[config.mk]
export PLATFORM = ihp-sg13g2
export DESIGN_NAME = free_slot_allocator_flat
export DESIGN_NICKNAME = d
export VERILOG_FILES = /design/src/rtl/free_slot_allocator_pkg.sv /design/src/rtl/free_slot_allocator_if.sv /design/src/rtl/free_slot_allocator_rd_wait.sv /design/src/rtl/free_slot_allocator.sv /design/src/flat_wrapper.sv
export SDC_FILE = /design/constraint.sdc
export NUM_CORES = 1
export LEC_CHECK = 0
export BUFFER_PORTS_ARGS = -buffer_cell sg13g2_buf_2
export CORE_ASPECT_RATIO = 0.7
export CORE_MARGIN = 18
export CORE_UTILIZATION = 57
export DETAILED_ROUTE_END_ITERATION = 7
export MAX_ROUTING_LAYER = Metal4
export PLACE_DENSITY = 0.95
export SLEW_MARGIN = 40
export SYNTH_ARGS = -nofsm -noshare
export SYNTH_HDL_FRONTEND = slang
export SYNTH_SLANG_ARGS = --single-unit
[constraint.sdc]
create_clock -name clock -period 3.65 [get_ports clock]
set_input_delay 0.365 -clock clock [delete_from_list [all_inputs] [get_ports clock]]
set_output_delay 0.365 -clock clock [all_outputs]
set_load 0.005 [all_outputs]
[src/rtl/free_slot_allocator_pkg.sv]
// Shared card-RAM definitions: card word field layout, the reserved-word pattern,
// and the state encodings used by the card-RAM FSMs.
package free_slot_allocator_pkg;

   localparam int CARD_USED_BIT = 31;
   localparam int CARD_SUIT_MSB = 21;
   localparam int CARD_SUIT_LSB = 20;
   localparam int CARD_VAL_MSB  = 19;
   localparam int CARD_VAL_LSB  = 16;
   localparam int CARD_NEXT_MSB = 9;
   localparam int CARD_NEXT_LSB = 0;

   localparam int          NULL_ADDR     = 0;
   localparam logic [31:0] RESERVED_WORD = 32'h8000_0000;

   // Slot allocator states
   typedef enum logic [2:0] {
      ALLOC_IDLE,
      ALLOC_ISSUE,
      ALLOC_WAIT_RD,
      ALLOC_CHECK,
      ALLOC_CLAIM,
      ALLOC_CLAIM_END,
      ALLOC_DONE,
      ALLOC_FAILED
   } alloc_state_t;

   // Card store stage states (downstream of the allocator)
   typedef enum logic [1:0] {
      STORE_IDLE,
      STORE_WRITE,
      STORE_LINK,
      STORE_DONE
   } store_state_t;

   function automatic logic card_is_free(input logic [31:0] word);
      return ~word[CARD_USED_BIT];
   endfunction

endpackage

[src/rtl/free_slot_allocator_if.sv]
// Request handshake between the card store stage (master) and the slot allocator (slave).
interface free_slot_allocator_if #(
   parameter int ADDR_W = 10
);
   logic              enable;
   logic              addr_found;
   logic              alloc_failed;
   logic [ADDR_W-1:0] out_address;

   modport master (
      output enable,
      input  addr_found,
      input  alloc_failed,
      input  out_address
   );

   modport slave (
      input  enable,
      output addr_found,
      output alloc_failed,
      output out_address
   );
endinterface

[src/rtl/free_slot_allocator_rd_wait.sv]
// rd_wait_counter: after a start pulse, raises done on the latency-th following cycle,
// covering the read latency of the card RAM.
module rd_wait_counter #(
   parameter int CNT_W = 2
) (
   input  logic             clock,
   input  logic             reset,
   input  logic             start,
   input  logic [CNT_W-1:0] latency,
   output logic             done
);

   logic [CNT_W-1:0] cnt;
   logic             busy;

   always_ff @(posedge clock or posedge reset) begin
      if (reset) begin
         cnt  <= '0;
         busy <= 1'b0;
      end else if (start) begin
         busy <= 1'b1;
         cnt  <= latency - CNT_W'(1);
      end else if (busy) begin
         if (cnt == '0)
            busy <= 1'b0;
         else
            cnt <= cnt - CNT_W'(1);
      end
   end

   assign done = busy && (cnt == '0);

endmodule

[src/rtl/free_slot_allocator.sv]
// Next-fit allocator of free card words: probes the card RAM from a rotating pointer,
// marks the first free word in use and returns its address. Address 0 is never handed out.
module free_slot_allocator
   import free_slot_allocator_pkg::*;
#(
   parameter int ADDR_W     = 10,
   parameter int DATA_W     = 32,
   parameter int RD_LATENCY = 1
) (
   input  logic                 clock,
   input  logic                 reset,
   free_slot_allocator_if.slave req,
   output logic [ADDR_W-1:0]    ram_address,
   output logic                 ram_clock,
   output logic [DATA_W-1:0]    ram_data,
   output logic                 ram_wren,
   input  logic [DATA_W-1:0]    ram_q
);

   localparam logic [ADDR_W-1:0] FIRST_ADDR = ADDR_W'(1);
   localparam logic [ADDR_W-1:0] LAST_ADDR  = '1;
   localparam logic [DATA_W-1:0] CLAIM_WORD = DATA_W'(RESERVED_WORD);
   localparam logic [1:0]        RD_LAT     = 2'(RD_LATENCY);

   // Pointer increment that skips the list-null address on wrap
   function automatic logic [ADDR_W-1:0] wrap_inc(input logic [ADDR_W-1:0] ptr);
      return (ptr == LAST_ADDR) ? FIRST_ADDR : ptr + FIRST_ADDR;
   endfunction

   alloc_state_t      state;
   logic [ADDR_W-1:0] next_ptr;
   logic [ADDR_W-1:0] probe_ptr;
   logic [ADDR_W-1:0] probe_cnt;
   logic              addr_found_r;
   logic              alloc_failed_r;
   logic [ADDR_W-1:0] out_address_r;
   logic              rd_done;

   rd_wait_counter #(
      .CNT_W (2)
   ) u_rd_wait (
      .clock   (clock),
      .reset   (reset),
      .start   (state == ALLOC_ISSUE),
      .latency (RD_LAT),
      .done    (rd_done)
   );

   always_ff @(posedge clock or posedge reset) begin
      if (reset) begin
         state          <= ALLOC_IDLE;
         next_ptr       <= FIRST_ADDR;
         probe_ptr      <= FIRST_ADDR;
         probe_cnt      <= '0;
         addr_found_r   <= 1'b0;
         alloc_failed_r <= 1'b0;
         out_address_r  <= '0;
         ram_address    <= '0;
         ram_data       <= '0;
         ram_wren       <= 1'b0;
      end else begin
         case (state)
            ALLOC_IDLE: begin
               if (req.enable) begin
                  probe_ptr <= next_ptr;
                  probe_cnt <= '0;
                  state     <= ALLOC_ISSUE;
               end
            end

            ALLOC_ISSUE: begin
               ram_address <= probe_ptr;
               state       <= ALLOC_WAIT_RD;
            end

            ALLOC_WAIT_RD: begin
               if (rd_done)
                  state <= ALLOC_CHECK;
            end

            // A probe sequence of DEPTH-1 used words means every real address is taken
            ALLOC_CHECK: begin
               if (card_is_free(ram_q[31:0])) begin
                  ram_data <= CLAIM_WORD;
                  ram_wren <= 1'b1;
                  state    <= ALLOC_CLAIM;
               end else if (probe_cnt + FIRST_ADDR == LAST_ADDR) begin
                  probe_cnt      <= probe_cnt + FIRST_ADDR;
                  alloc_failed_r <= 1'b1;
                  out_address_r  <= '0;
                  state          <= ALLOC_FAILED;
               end else begin
                  probe_cnt <= probe_cnt + FIRST_ADDR;
                  probe_ptr <= wrap_inc(probe_ptr);
                  state     <= ALLOC_ISSUE;
               end
            end

            ALLOC_CLAIM: begin
               ram_wren <= 1'b0;
               state    <= ALLOC_CLAIM_END;
            end

            ALLOC_CLAIM_END: begin
               out_address_r <= probe_ptr;
               next_ptr      <= wrap_inc(probe_ptr);
               addr_found_r  <= 1'b1;
               state         <= ALLOC_DONE;
            end

            // Holding here until enable drops forces a low cycle between requests
            ALLOC_DONE: begin
               if (!req.enable) begin
                  addr_found_r  <= 1'b0;
                  out_address_r <= '0;
                  state         <= ALLOC_IDLE;
               end
            end

            ALLOC_FAILED: begin
               if (!req.enable) begin
                  alloc_failed_r <= 1'b0;
                  state          <= ALLOC_IDLE;
               end
            end

            default: state <= ALLOC_IDLE;
         endcase
      end
   end

   assign req.addr_found   = addr_found_r;
   assign req.alloc_failed = alloc_failed_r;
   assign req.out_address  = out_address_r;
   assign ram_clock        = clock;

endmodule

[src/flat_wrapper.sv]
// flat-port wrapper written by rule: the top's interface ports become plain ports
module free_slot_allocator_flat import free_slot_allocator_pkg::*;
#(
   parameter int ADDR_W     = 10,
   parameter int DATA_W     = 32,
   parameter int RD_LATENCY = 1
)
  (clock, reset, ram_address, ram_clock, ram_data, ram_wren, ram_q, req_enable, req_addr_found, req_alloc_failed, req_out_address);
  free_slot_allocator_if #(.ADDR_W(ADDR_W)) req_i ();
  input  logic clock;
  input  logic reset;
  output logic [ADDR_W-1:0] ram_address;
  output logic ram_clock;
  output logic [DATA_W-1:0] ram_data;
  output logic ram_wren;
  input  logic [DATA_W-1:0] ram_q;
  input wire logic [$bits(req_i.enable)-1:0] req_enable;
  output wire logic [$bits(req_i.addr_found)-1:0] req_addr_found;
  output wire logic [$bits(req_i.alloc_failed)-1:0] req_alloc_failed;
  output wire logic [$bits(req_i.out_address)-1:0] req_out_address;
  assign req_i.enable = req_enable;
  assign req_addr_found = req_i.addr_found;
  assign req_alloc_failed = req_i.alloc_failed;
  assign req_out_address = req_i.out_address;
  free_slot_allocator #(.ADDR_W(ADDR_W), .DATA_W(DATA_W), .RD_LATENCY(RD_LATENCY)) u_core (.clock(clock), .reset(reset), .req(req_i), .ram_address(ram_address), .ram_clock(ram_clock), .ram_data(ram_data), .ram_wren(ram_wren), .ram_q(ram_q));
endmodule
[ihp-sg13g2_excerpts/config.mk]
# Some lines of ihp-sg13g2/config.mk
# A value set with ?= is a default, which the design's own settings replace.
export DONT_USE_CELLS += \
sg13g2_lgcp_1 \
sg13g2_sighold \
sg13g2_slgcp_1 \
sg13g2_dfrbp_2
export MIN_ROUTING_LAYER    ?= Metal2
export MAX_ROUTING_LAYER    ?= Metal5
[ihp-sg13g2_excerpts/tech.lef]
# Some lines of ihp-sg13g2/lef/sg13g2_tech.lef
LAYER Metal2
  TYPE ROUTING ;
  DIRECTION VERTICAL ;
  PITCH 0.48 ;
  WIDTH 0.20 ;
END Metal2
LAYER Metal3
  TYPE ROUTING ;
  DIRECTION HORIZONTAL ;
  PITCH 0.42 ;
  WIDTH 0.20 ;
END Metal3
LAYER Metal4
  TYPE ROUTING ;
  DIRECTION VERTICAL ;
  PITCH 0.48 ;
  WIDTH 0.20 ;
END Metal4
LAYER Metal5
  TYPE ROUTING ;
  DIRECTION HORIZONTAL ;
  PITCH 0.42 ;
  WIDTH 0.20 ;
END Metal5
# Some lines of ihp-sg13g2/lef/sg13g2_stdcell.lef
SITE CoreSite
  CLASS CORE ;
  SIZE 0.48 BY 3.78 ;
END CoreSite
[ihp-sg13g2_excerpts/setRC.tcl]
# Some lines of ihp-sg13g2/setRC.tcl
# kohm/um and pF/um, for estimates until the routed wires are extracted.
set_layer_rc -layer Metal2 -resistance 2.53519E-03 -capacitance 1.69121E-04
set_layer_rc -layer Metal3 -resistance 1.54329E-03 -capacitance 1.82832E-04
set_layer_rc -layer Metal4 -resistance 6.31424E-04 -capacitance 1.66454E-04
set_layer_rc -layer Metal5 -resistance 6.84051E-04 -capacitance 8.57431E-05
set_wire_rc -signal -resistance 2.07259E-03 -capacitance 1.73072E-04
set_wire_rc -clock -resistance 2.48603E-03 -capacitance 1.44812E-04
[ihp-sg13g2_excerpts/cells.lib]
/* An excerpt, not the whole library; the values are those that the flow read. Cells: for some kinds
   of gate, the type with the most instances after synthesis (run 1). The tables are samples, cut to
   their first index points. Everything else is left out. */
/* ihp-sg13g2/lib/sg13g2_stdcell_typ_1p20V_25C.lib */
library (sg13g2_stdcell_typ_1p20V_25C) {
  delay_model : table_lookup;
  capacitive_load_unit (1,pf);
  leakage_power_unit : "1pW";
  time_unit : "1ns";
  voltage_unit : "1V";
  nom_temperature : 25;
  nom_voltage : 1.2;
  operating_conditions (sg13g2_stdcell_typ_1p20V_25C) {
    process : 1;
    temperature : 25;
    voltage : 1.2;
  }
  power_lut_template (passive_POWER_7x1ds1) {
    variable_1 : input_transition_time;
  }
  cell (sg13g2_buf_1) {
    area : 7.2576;
    cell_leakage_power : 110.317;
    pin (X) {
      direction : "output";
      function : "A";
    }
    pin (A) {
      direction : "input";
      capacitance : 0.00226339;
    }
  }
  cell (sg13g2_dfrbpq_1) {
    area : 48.9888;
    cell_leakage_power : 510.516;
    pin (Q) {
      direction : "output";
      function : "IQ";
    }
    pin (CLK) {
      direction : "input";
      capacitance : 0.00276968;
      internal_power () {
        rise_power (passive_POWER_7x1ds1) {
          index_1 ("0.0186, 0.0966, 0.174");
          values ( \
            "0.0110468, 0.0106605, 0.0106869" \
          );
        }
      }
    }
    pin (D) {
      direction : "input";
      capacitance : 0.00141962;
    }
    pin (RESET_B) {
      direction : "input";
      capacitance : 0.00508666;
    }
    ff (IQ,IQN) {
      clear : "RESET_B'";
      clocked_on : "CLK";
      next_state : "D";
    }
  }
  cell (sg13g2_inv_1) {
    area : 5.4432;
    cell_leakage_power : 63.0032;
    pin (Y) {
      direction : "output";
      function : "!(A)";
    }
    pin (A) {
      direction : "input";
      capacitance : 0.00286745;
    }
  }
  cell (sg13g2_nand2_1) {
    area : 7.2576;
    cell_leakage_power : 81.2456;
    pin (Y) {
      direction : "output";
      function : "!(A*B)";
    }
    pin (A) {
      direction : "input";
      capacitance : 0.00288593;
    }
    pin (B) {
      direction : "input";
      capacitance : 0.00297812;
    }
  }
  cell (sg13g2_o21ai_1) {
    area : 9.072;
    cell_leakage_power : 126.64;
    pin (Y) {
      direction : "output";
      function : "!((A1+A2)*B1)";
    }
    pin (A1) {
      direction : "input";
      capacitance : 0.00337155;
    }
    pin (A2) {
      direction : "input";
      capacitance : 0.0033406;
    }
    pin (B1) {
      direction : "input";
      capacitance : 0.00320963;
    }
  }
}
Word level (Yosys, flattened, before mapping)
Index checks and enable logic that the tools add are counted.
{"block": "word_totals", "register_bits": 60, "latchBits": 0, "ramBits": 0, "romBits": 0, "in_bits": 35, "output_inout_bits": 56, "word_cells": 85, "memories": 0}
{"block": "classes", "addsub": 3, "multipliers": 0, "n_div": 0, "magnitude_cmp": 0, "eq_ne": 19, "shift": 0, "n_mux": 31, "bitwise": 1, "reduce_logical": 19}
{"op": "10-bit 2-to-1 mux", "n": 9}
{"op": "10-bit case mux with 2 select lines", "n": 2}
{"op": "10-bit case mux with 3 select lines", "n": 1}
{"op": "3-bit case mux with 7 select lines", "n": 1}
{"op": "10-bit by 1-bit adder with 10-bit output (second input constant)", "n": 2}
{"op": "10-bit == test (second input constant)", "n": 2}
{"op": "2-bit != test (second input constant)", "n": 8}
{"op": "3-bit 2-to-1 mux", "n": 5}
{"op": "3-bit == test (second input constant)", "n": 4}
{"op": "4-bit AND reduction", "n": 3}
{"op": "2-bit nonzero test", "n": 5}
{"op": "2-bit AND reduction", "n": 4}
{"op": "1-bit 2-to-1 mux", "n": 7}
{"op": "3-bit by 2-bit == test with 1-bit output (second input constant)", "n": 2}
{"op": "2-bit 2-to-1 mux", "n": 3}
{"op": "1-bit case mux with 2 select lines", "n": 3}
{"op": "3-bit AND reduction", "n": 2}
{"op": "2-bit by 1-bit != test with 1-bit output (second input constant)", "n": 2}
{"op": "3-bit by 1-bit == test with 1-bit output (second input constant)", "n": 1}
{"op": "3-bit zero test", "n": 1}
{"op": "3-bit nonzero test", "n": 1}
{"op": "2-bit zero test", "n": 1}
{"op": "2-bit OR reduction", "n": 1}
{"op": "2-bit by 1-bit subtractor with 2-bit output (second input constant)", "n": 1}
{"op": "other kinds (2)", "n": 2}

Depth between registers and ports, before layout
Gate-level depths: netlist (run 1).
{"block": "depth", "ltp_word": 5, "ltp_mapped": 8}

Hierarchy
From an unflattened synthesis (run 1), not the netlist that was laid out.
{"block": "hier_totals", "cells_unflattened": 371, "area_unflattened_um2": 5860.0}
{"mod": "free_slot_allocator", "instances": 1, "cells_per_inst": 356, "area_per_inst_um2": 5596.9, "seq_area_each_um2": 2792.4}
{"mod": "rd_wait_counter", "instances": 1, "cells_per_inst": 15, "area_per_inst_um2": 263.1, "seq_area_each_um2": 147.0}

The excerpt's cells in the synthesized netlist (run 1)
{"lib_cell": "dfrbpq_1", "n": 60, "total_area_um2": 2939.3}
{"lib_cell": "o21ai_1", "n": 56, "total_area_um2": 508.0}
{"lib_cell": "buf_1", "n": 43, "total_area_um2": 312.1}
{"lib_cell": "nand2_1", "n": 41, "total_area_um2": 297.6}
{"lib_cell": "inv_1", "n": 32, "total_area_um2": 174.2}
{"lib_cell": "types not in the excerpt (21)", "n": 121, "total_area_um2": 1247.5}
{"lib_cell": "all cells", "n": 353, "total_area_um2": 5478.7}

==> results of run 1 <==
cells in the final DEF (no fill, tap or decap):
cell and count:
nand4_1 5, a21o_1 6, nand2b_1 8, nor3_2 2
buf_1 28, xnor2_1 8, tielo 31, nand3_1 9
nor2_2 1, buf_8 16, nor2_1 16, inv_1 35
and3_1 1, nand2_1 41, nor2b_1 4, a21oi_1 10
buf_2 28, or2_1 2, nor3_1 10, nor4_2 2
nand3b_1 2, a22oi_1 21, o21ai_1 56, and2_1 4
dfrbpq_1 60, a221oi_1 2, buf_4 1
flip-flops by register name, summed over array words and instances, names as in the netlist:
register,count
u_core.u_rd_wait.busy,1
u_core.next_ptr,10
u_core.req.addr_found,1
u_core.u_rd_wait.cnt,2
u_core.ram_wren,1
u_core.state,3
u_core.probe_cnt,10
u_core.ram_address,10
u_core.ram_data,1
u_core.req.out_address,10
u_core.probe_ptr,10
u_core.req.alloc_failed,1
how the worst min path moves through the flow:
stage	from	endpoint	slack (ns)	cells after the start
2_1_floorplan	u_core.next_ptr[8]$_DFFE_PP0P_	u_core.next_ptr[8]$_DFFE_PP0P_	0.26	2
3_3_place_gp	u_core.ram_address[2]$_DFFE_PP0P_	u_core.ram_address[2]$_DFFE_PP0P_	0.27	2
3_5_place_dp	u_core.ram_address[6]$_DFFE_PP0P_	u_core.ram_address[6]$_DFFE_PP0P_	0.28	2
4_1_cts	u_core.ram_address[6]$_DFFE_PP0P_	u_core.ram_address[6]$_DFFE_PP0P_	0.29	2
5_1_grt	reset	u_core.req.out_address[7]$_DFFE_PP0P_	0.30	2
6_report	u_core.ram_address[6]$_DFFE_PP0P_	u_core.ram_address[6]$_DFFE_PP0P_	0.28	2
power breakdown:
part	switching, µW	internal [µW]
combinational	403	264
sequential	131	1260
clock	185	337
cell families (layout without fill, tap and decap cells):
family / Yosys count / in the layout / synth area share
and+or+nand+nor: 107 / 107 / 0.1696
AOI/OAI and AO/OA: 95 / 95 / 0.1701
buffers and inverters: 82 / 108 / 0.1013
DFF: 60 / 60 / 0.5365
xor gates and xnor gates: 8 / 8 / 0.02120
other: 1 / 31 / 0.001325
per-layer routing:
| layer | share of wire | global-route usage | wire length, µm |
|---|---|---|---|
| Metal5 | 0 | - | 0 |
| Metal4 | 0.056 | 0.0005180 | 576 |
| Metal3 | 0.45 | 0.1267 | 4576 |
| Metal2 | 0.50 | 0.2020 | 5084 |
worst max-delay path, stage by stage:
cell	delay, ns
buf_4	0.16
buf_8	0.12
buf_2	0.08
metrics by stage:
stage / instance area, µm² / util / setup slack, ns / instances / hold WS (ns)
floorplan: 5697 / - / 1.405 / 383 / 0.2633
CTS: 6182 / 0.6676 / 1.091 / 409 / 0.2852
global placement: 5773 / 0.6236 / 1.402 / 389 / 0.2731
detailed placement: 5773 / 0.6236 / 1.402 / 389 / 0.2757
finish: 6182 / 0.6676 / 1.103 / 409 / 0.2815
global route: 6182 / 0.6676 / 1.072 / 409 / 0.2979
layout make-up:
class / count / area, µm²
fillers: 451 / 3077
flip-flops and latches: 60 / 2939
multi-input cells: 210 / 1978
repair buffers: 55 / 448.2
clock buffers: 18 / 401.0
tie cells: 31 / 225.0
inverters: 32 / 174.2
clock inverters: 3 / 16.33
==> summary.md, run 1 <==
| Metric | Value |
|---|---|
| Clk buf depth | 2 |
| # rows | 21 |
| Iter 0 DRT Violations | 210 |
| Yosys reg bits | 60 |
| Startpoint types | clock port |
| Max IR drop VDD | 0.005616 V |
| Vias in the first global route | around 2.5k |
| GP Congestion | between 0.5 and 0.6 |
| Max-fanout violation count | 1 |
| Clock buffer count from CTS | 17 |
| Port Buffers | 28 |
| Sequential area share after synthesis | 0.5365 |
| Ant. Diodes | 0 |
| Congestion Overflow GR | 0 |
| Share of cells above drive strength 1 | 0.1222 |
| Total Neg Setup Slack | 0 ns |
| Status | finished with violations |
| Setup crit end | ram_clock |
| Clock Pin Slew Worst Setup and Hold Paths | approximately 0.03 ns |
| Initial Util | 0.5918 |
| Area contributors post-synth | dfrbpq_1 (54%), o21ai_1 (9.3%), buf_1 (5.7%) |
| H-tree depth | 4 |
| Core footprint | approximately 9300 µm² |
| Die Span Y | 118.0 µm |
| Commonest cells post-synth | dfrbpq_1 (60), o21ai_1 (56), buf_1 (43) |
| Finish-stage setup viols | 0 |
| CTS tree | built |
| # IOs | 91 |
| Crit end category | primary output |
| Largest net degree at the start of global routing | 17 |
| Leading area contributor after synthesis | dfrbpq_1 |
| Fin. Hold Viols | 0 |
| Yosys top cell area share | 0.5365 |
| Most used DFF post-synth | dfrbpq_1 |
| Total GRT Usage | 0.1115 |
| FF-to-FF Start | u_core.state[0]$_DFFE_PP0P_ |
| Fin nets | 443 |
| Die Area | 18080 µm² |
| Synth Warn # | 1 |
| Worst slew margin | 0.7804 |
| Most frequent cell after synthesis | dfrbpq_1 |
| Worst R2R End | u_core.probe_ptr[6]$_DFFE_PP0P_ |
| Tot Pwr | between 2000 and 3000 µW |
| Violated checks | max-fanout violations |
| Worst-Margin Slew | 0.5506 ns |
| Worst-Skew Late Latency | 0.32 ns |
| Residual DRC | 0 |
| Vias/cell | 6.198 |
| Fin. max-slew vios | 0 |
| DR WL/cell | 25.03 µm |
| Post-CTS Hold Buffers | 0 |
| Routed Antenna Nets | 0 |
| CP arrival | 2.18 ns |
| Synth Cell Area | 5479 µm² |
| Synth Area per Inst | 15.52 µm² |
| LEAKAGE | ~0.23 µW |
| 1st-pass router iterations | 4 |
| RSZ-0062 raised after global routing | false |
| R2r setup slk | 2.04 ns |
| Area Growth Syn to Fin | 12.81% |
| Max_cap viols | 0 |
| PwrDens | around 420 nW/µm² |
| Clk_skew | 0.003326 ns |
| Resize count post-CTS | 0 |
| Mapped Cells | 353 |
| Post-CTS Setup Bufs | 0 |
| Synth unique cells | 26 |
| Well-Tap Cells | 0 |
| CP max FO | 16 |
| Die width | 153.2 µm |
| Worst Path Required | 3.28 ns |
| Crit. Startpoint | clock |
| First-pass GRT wire length | 16180 µm |
| Min-Delay Path Class | flip-flop to flip-flop |
| Routed wire length | 10240 µm |
| DP HPWL | 7394 µm |
| Initial antenna violation count | 0 |
| Worst reg2reg path depth | 6 |
| Routed via count | 2535 |
| Critical path class | clock port to primary output |
| Clock root buffer | buf_4 |
Note: power is estimated with default switching activity, not from simulation.
==> run 2, diff against run 1 <==
--- a/config.mk
+++ b/config.mk
@@ -8,10 +8,10 @@
 export BUFFER_PORTS_ARGS = -buffer_cell sg13g2_buf_2
 export CORE_ASPECT_RATIO = 0.7
 export CORE_MARGIN = 18
-export CORE_UTILIZATION = 57
+export CORE_UTILIZATION = 53
 export DETAILED_ROUTE_END_ITERATION = 7
 export MAX_ROUTING_LAYER = Metal4
-export PLACE_DENSITY = 0.95
+export PLACE_DENSITY = 0.91
 export SLEW_MARGIN = 40
 export SYNTH_ARGS = -nofsm -noshare
 export SYNTH_HDL_FRONTEND = slang
==> constraint.sdc (replaced) <==
create_clock -name clock -period 2.65 [get_ports clock]
set_input_delay 0.265 -clock clock [delete_from_list [all_inputs] [get_ports clock]]
set_output_delay 0.265 -clock clock [all_outputs]
set_load 0.005 [all_outputs]
==> summary.md, run 2 (synthesis results as in run 1) <==
| Metric | Value |
|---|---|
| Clock root buffer | buf_4 |
| CP max-delay cell | buf_4 |
| Status | finished with violations |
| DP HPWL | 7690 µm (+4.0%) |
| Setup WS post-layout | 0.6992 ns (-0.4042 ns) |
| Placed insts | 388 (-0.26%) |
| Critical-path cell list | buf_4, buf_8, buf_2 |
| Hold WS | 0.1991 ns (-0.08237 ns) |
| Storage cell area | 2939 µm² (unchanged) |
| Clock Pin Slew Worst Setup and Hold Paths | 0.03 ns (about the same) |
| Most common cell after layout, fill and taps aside | dfrbpq_1 |
| Fin. max-slew vios | 0 (unchanged) |
| Routed Antenna Nets | 0 (unchanged) |
| Worst path bufs/invs | 3 (unchanged) |
| Delay-heaviest family, CP | buffers and inverters |
| Crit end category | primary output |
| Top sig layer | Metal4 |
| Clk buf depth | 2 (unchanged) |
| Area Growth Syn to Fin | 12.68% |
| Max IR drop VDD | 0.01280 V (+130%) |
| Largest net degree at the start of global routing | 17 (unchanged) |
| Metal3 WL post-DR | 4830 µm (+5.6%) |
| Commonest non-fill, non-tap cells in the layout | dfrbpq_1 (60), o21ai_1 (56), nand2_1 (41) |
| Routed wire length | 10250 µm (+0.16%) |
| Vias in the first global route | 2514 (+1.0%) |
| CP arrival | 1.69 ns (-0.49 ns) |
| DR WL/cell | 25.13 µm (+0.40%) |
| Port Buffers | 28 (unchanged) |
| Max_cap viols | 0 (unchanged) |
| Post-layout util | 0.6138 (-0.05383) |
| Fin. Hold Viols | 0 (unchanged) |
| CTS tree | built |
| Finish-stage setup viols | 0 (unchanged) |
| Resize count post-CTS | 0 (unchanged) |
| Clock buffer count from CTS | 17 (unchanged) |
| PwrDens | 575.6 nW/µm² (+38%) |
| First-pass GRT wire length | 15930 µm (-1.6%) |
| Filler instances | 520 (+15%) |
| Well-Tap Cells | 0 (unchanged) |
| Worst-Skew Late Latency | 0.33 ns (about the same) |
| # rows | 22 (+4.8%) |
| Initial Util | 0.5447 (-0.04708) |
| Fin nets | 442 (-0.23%) |
| Core footprint | 10060 µm² (+8.6%) |
| Clk_skew | 0.004400 ns (+0.001075 ns) |
| Total GRT Usage | 0.1040 (-0.007512) |
| Post-CTS Hold Buffers | 0 (unchanged) |
| Critical path class | clock port to primary output |
| Violated checks | max-fanout violations |
| Pre-CTS setup slack | 1.002 ns (-0.4000 ns) |
| Die Area | 19070 µm² (+5.5%) |
| Startpoint types | clock port |
| Total Neg Setup Slack | 0 ns (unchanged) |
| GP Congestion | 0.6024 (+0.48%) |
| Die width | 157.5 µm (+2.8%) |
| LEAKAGE | 0.2782 µW (+22%) |
| Ant. Diodes | 0 (unchanged) |
| Vias/cell | 6.179 (-0.31%) |
| Final non-filler cell total | 408 (-0.24%) |
| RSZ-0062 raised after global routing | false |
| # IOs | 91 (unchanged) |
| Slowest stage delay, CP | 0.16 ns (about the same) |
| Congestion Overflow GR | 0 (unchanged) |
| Residual DRC | 0 (unchanged) |
| Multi-input gate area | 1978 µm² (unchanged) |
| Share of cells above drive strength 1 | 0.1225 (+0.0002996) |
| Die Span Y | 121.1 µm (+2.6%) |
| DRT Metal2 WL | 5047 µm (-0.73%) |
| Worst slew margin | 0.8283 (+0.04785) |
| Worst-Margin Slew | 0.4306 ns (-0.1200 ns) |
| 1st-pass router iterations | 4 (unchanged) |
| Max-fanout violation count | 1 (unchanged) |
| Initial antenna violation count | 0 (unchanged) |
| Routed via count | 2521 (-0.55%) |
| H-tree depth | 4 (unchanged) |
| Post-CTS Setup Bufs | 0 (unchanged) |
| CP max FO | 16 (unchanged) |
| Min-Delay Path Class | input port to flip-flop |
| Worst Path Required | 2.38 ns (-0.90 ns) |
| Iter 0 DRT Violations | 190 (-9.5%) |
| Metal4 wire length | 374 µm (-35%) |
-- run 2: cell count changes in the layout (fill, tap and decap cells not counted) --
cell / before / now
buf_1: 28 / 27
-- run 2: metal layers --
metal / global-route usage / up-vias
Metal4: 0.001231 / 0
Metal3: 0.1269 / 95
Metal5: - / -
Metal1: - / 1278
Metal2: 0.1765 / 1148
-- run 2: report_power, final --
part / switching, µW / internal [µW]
Clock: 264 / 464
Combinational: 553 / 360
Sequential: 181 / 1730
-- run 2: final timing paths --
| check | depth (start not counted) | slack (ns) | start | endpoint |
|---|---|---|---|---|
| max in group asynchronous | 5 | 1.73 | reset | u_core.next_ptr[1]$_DFFE_PP0P_ |
| worst min register to register | 2 | 0.28 | u_core.ram_address[9]$_DFFE_PP0P_ | u_core.ram_address[9]$_DFFE_PP0P_ |
| worst max register to register | 7 | 0.97 | u_core.state[1]$_DFFE_PP0P_ | u_core.probe_ptr[8]$_DFFE_PP0P_ |
| worst max-delay path | 3 | 0.70 | clock | ram_clock |
| worst min-delay path | 3 | 0.20 | ram_q[31] | u_core.state[0]$_DFFE_PP0P_ |
| min in group asynchronous | 2 | 0.22 | reset | u_core.req.out_address[0]$_DFFE_PP0P_ |
-- run 2: worst min-delay path, cell delays in order --
cell      delay (ns)
buf_2           0.08
o21ai_1         0.08
a221oi_1        0.06
-- run 2: cell type report --
class / count / share of cell area
timing repair buffer: 54 / 0.07141
sequential: 60 / 0.4761
tie: 31 / 0.03644
clock buffer: 18 / 0.06494
inverter: 32 / 0.02821
clock inverter: 3 / 0.002645
multi-input combinational: 210 / 0.3203
-- run 2: per-stage QoR --
stage               cell area [µm²]  power [µW]
detailed placement             5766        2827
global route                   6174        3751
global placement               5766        2758
floorplan                      5697        2504
finish                         6174        3554
CTS                            6174        3561
==> run 3, diff against run 2 <==
--- a/config.mk
+++ b/config.mk
@@ -8,10 +8,10 @@
 export BUFFER_PORTS_ARGS = -buffer_cell sg13g2_buf_2
 export CORE_ASPECT_RATIO = 0.7
 export CORE_MARGIN = 18
-export CORE_UTILIZATION = 53
+export CORE_UTILIZATION = 48
 export DETAILED_ROUTE_END_ITERATION = 7
 export MAX_ROUTING_LAYER = Metal4
-export PLACE_DENSITY = 0.91
+export PLACE_DENSITY = 0.87
 export SLEW_MARGIN = 40
 export SYNTH_ARGS = -nofsm -noshare
 export SYNTH_HDL_FRONTEND = slang
==> constraint.sdc (replaced) <==
create_clock -name clock -period 1.74 [get_ports clock]
set_input_delay 0.174 -clock clock [delete_from_list [all_inputs] [get_ports clock]]
set_output_delay 0.174 -clock clock [all_outputs]
set_load 0.005 [all_outputs]
==> summary.md, run 3 (synthesis results as in run 1) <==
| Metric | Value |
|---|---|
| Status | finished with violations |
| Violated checks | max-fanout violations |
| Routed wire length | 10040 µm (-2.1%) |
| Worst path bufs/invs | 1 (-2) |
| Clock buffer count from CTS | 17 (unchanged) |
| Critical Path Most Common Cell | a21oi_1 |
| Vias/cell | 6.000 (-2.9%) |
| PwrDens | 872.9 nW/µm² (+52%) |
| Finish-stage setup viols | 0 (unchanged) |
| Die Span Y | 125.4 µm (+3.6%) |
| 1st-pass router iterations | 4 (unchanged) |
| Initial Util | 0.4955 (-0.04924) |
| Clock Pin Slew Worst Setup and Hold Paths | 0.03 ns (about the same) |
| Routed via count | 2460 (-2.4%) |
| Vias in the first global route | 2562 (+1.9%) |
| LEAKAGE | 0.3394 µW (+22%) |
| Clk buf depth | 2 (unchanged) |
| Final non-filler cell total | 410 (+0.49%) |
| Fin. max-slew vios | 0 (unchanged) |
| Clock root buffer | buf_4 |
| Routed Antenna Nets | 0 (unchanged) |
| DP HPWL | 7718 µm (+0.35%) |
| Iter 0 DRT Violations | 203 (+6.8%) |
| Clk_skew | 0.003778 ns (-0.0006225 ns) |
| Critical-path cell list | nand4_1, nor4_2, a221oi_1, buf_1, a21oi_1, a21oi_1 |
| Slowest stage delay, CP | 0.29 ns (+0.13 ns) |
| Critical path class | flip-flop to flip-flop |
| Tot Pwr | 5404 µW (+52%) |
| Worst slew margin | 0.8480 (+0.01972) |
| # rows | 23 (+4.5%) |
| Max_cap viols | 0 (unchanged) |
| Fin nets | 444 (+0.45%) |
| Area Growth Syn to Fin | 12.98% |
| H-tree depth | 4 (unchanged) |
| Max IR drop VDD | 0.01819 V (+42%) |
| Share of cells above drive strength 1 | 0.1244 (+0.001841) |
| Final period utilization | 0.8837 |
| Residual DRC | 0 (unchanged) |
| Post-CTS Setup Bufs | 0 (unchanged) |
| Max Fclk | 650.4 MHz |
| GP Congestion | 0.6175 (+2.5%) |
| CP max FO | 8 (-8) |
| First-pass GRT wire length | 15780 µm (-0.90%) |
| Worst-Margin Slew | 0.3812 ns (-0.04944 ns) |
| Delay-heaviest family, CP | simple AND/OR/NAND/NOR gates |
| Filler instances | 603 (+16%) |
| Startpoint types | flip-flop |
| Fin crit period | 1.538 ns |
| Die width | 163.7 µm (+3.9%) |
| Congestion Overflow GR | 0 (unchanged) |
| Crit end category | flip-flop |
| Worst Path Required | 1.93 ns (-0.45 ns) |
| Total Neg Setup Slack | 0 ns (unchanged) |
| Worst-Skew Late Latency | 0.33 ns (about the same) |
| # IOs | 91 (unchanged) |
| Die Area | 20530 µm² (+7.6%) |
| Min-Delay Path Class | input port to flip-flop |
| Resize count post-CTS | 0 (unchanged) |
| CTS tree | built |
| Commonest non-fill, non-tap cells in the layout | dfrbpq_1 (60), o21ai_1 (56), nand2_1 (41) |
| Initial antenna violation count | 0 (unchanged) |
| DR WL/cell | 24.49 µm (-2.5%) |
| RSZ-0062 raised after global routing | false |
| Core footprint | 11060 µm² (+9.9%) |
| CP arrival | 1.73 ns (+0.04 ns) |
| Largest net degree at the start of global routing | 17 (unchanged) |
| Post-CTS Hold Buffers | 0 (unchanged) |
| Well-Tap Cells | 0 (unchanged) |
| Max-fanout violation count | 1 (unchanged) |
| Fin. Hold Viols | 0 (unchanged) |
| Most common cell after layout, fill and taps aside | dfrbpq_1 |
| Placed insts | 390 (+0.52%) |
| Ant. Diodes | 0 (unchanged) |
| CP max-delay cell | nor4_2 |
| Port Buffers | 28 (unchanged) |
| Total GRT Usage | 0.09471 (-0.009273) |
run 3: changes by cell type in the layout (fill, tap and decap cells not counted):
| cell | change |
|---|---|
| buf_2 | +1 |
| buf_1 | +1 |
run 3: worst paths after layout:
check                                             startpoint                                   to  slack (ns)  cells after the start
setup / recovery             u_core.probe_cnt[4]$_DFFE_PP0P_      u_core.probe_ptr[3]$_DFFE_PP0P_        0.20                      6
hold / removal                                     ram_q[31]          u_core.state[0]$_DFFE_PP0P_        0.11                      3
setup reg to reg             u_core.probe_cnt[4]$_DFFE_PP0P_      u_core.probe_ptr[3]$_DFFE_PP0P_        0.20                      6
hold reg to reg            u_core.ram_address[0]$_DFFE_PP0P_    u_core.ram_address[0]$_DFFE_PP0P_        0.28                      2
max in group asynchronous                              reset  u_core.u_rd_wait.cnt[0]$_DFFE_PP0P_        1.07                      4
min in group asynchronous                              reset      u_core.probe_cnt[0]$_DFFE_PP0P_        0.28                      3
run 3: per-stage QoR:
step	setup slack, ns	cell area, µm²	hold WS, ns	util
after floorplan	0.3055	5697	0.2275	-
after global placement	0.2906	5782	0.2272	0.5229
after detailed placement	0.2595	5782	0.2272	0.5229
after CTS	0.2444	6191	0.09589	0.5598
after global routing	0.1085	6191	0.1089	0.5598
final	0.2024	6191	0.1101	0.5598
run 3: worst min-delay path, cell delays in order:
cell	delay [ns]
buf_2	0.07
o21ai_1	0.09
a221oi_1	0.06
run 3: area by class of cell:
class / count / area [µm²] / share of cell area
Timing Repair Buffer: 56 / 457.2 / 0.07386
Inverter: 32 / 174.2 / 0.02814
Tie cell: 31 / 225.0 / 0.03634
Clock buffer: 18 / 401.0 / 0.06477
Sequential cell: 60 / 2939 / 0.4748
Multi-Input combinational cell: 210 / 1978 / 0.3195
Clock inverter: 3 / 16.33 / 0.002638
run 3: power breakdown:
| part | switching (µW) | total [µW] | internal [µW] |
|---|---|---|---|
| clock | 401 | 1110 | 707 |
| sequential | 274 | 2910 | 2640 |
| combinational | 832 | 1380 | 553 |
run 3: per-layer routing:
layer   wire length [µm]  track usage
Metal4               208    0.0004472
Metal2              5063       0.1599
Metal3              4769       0.1171
Metal5                 0            -
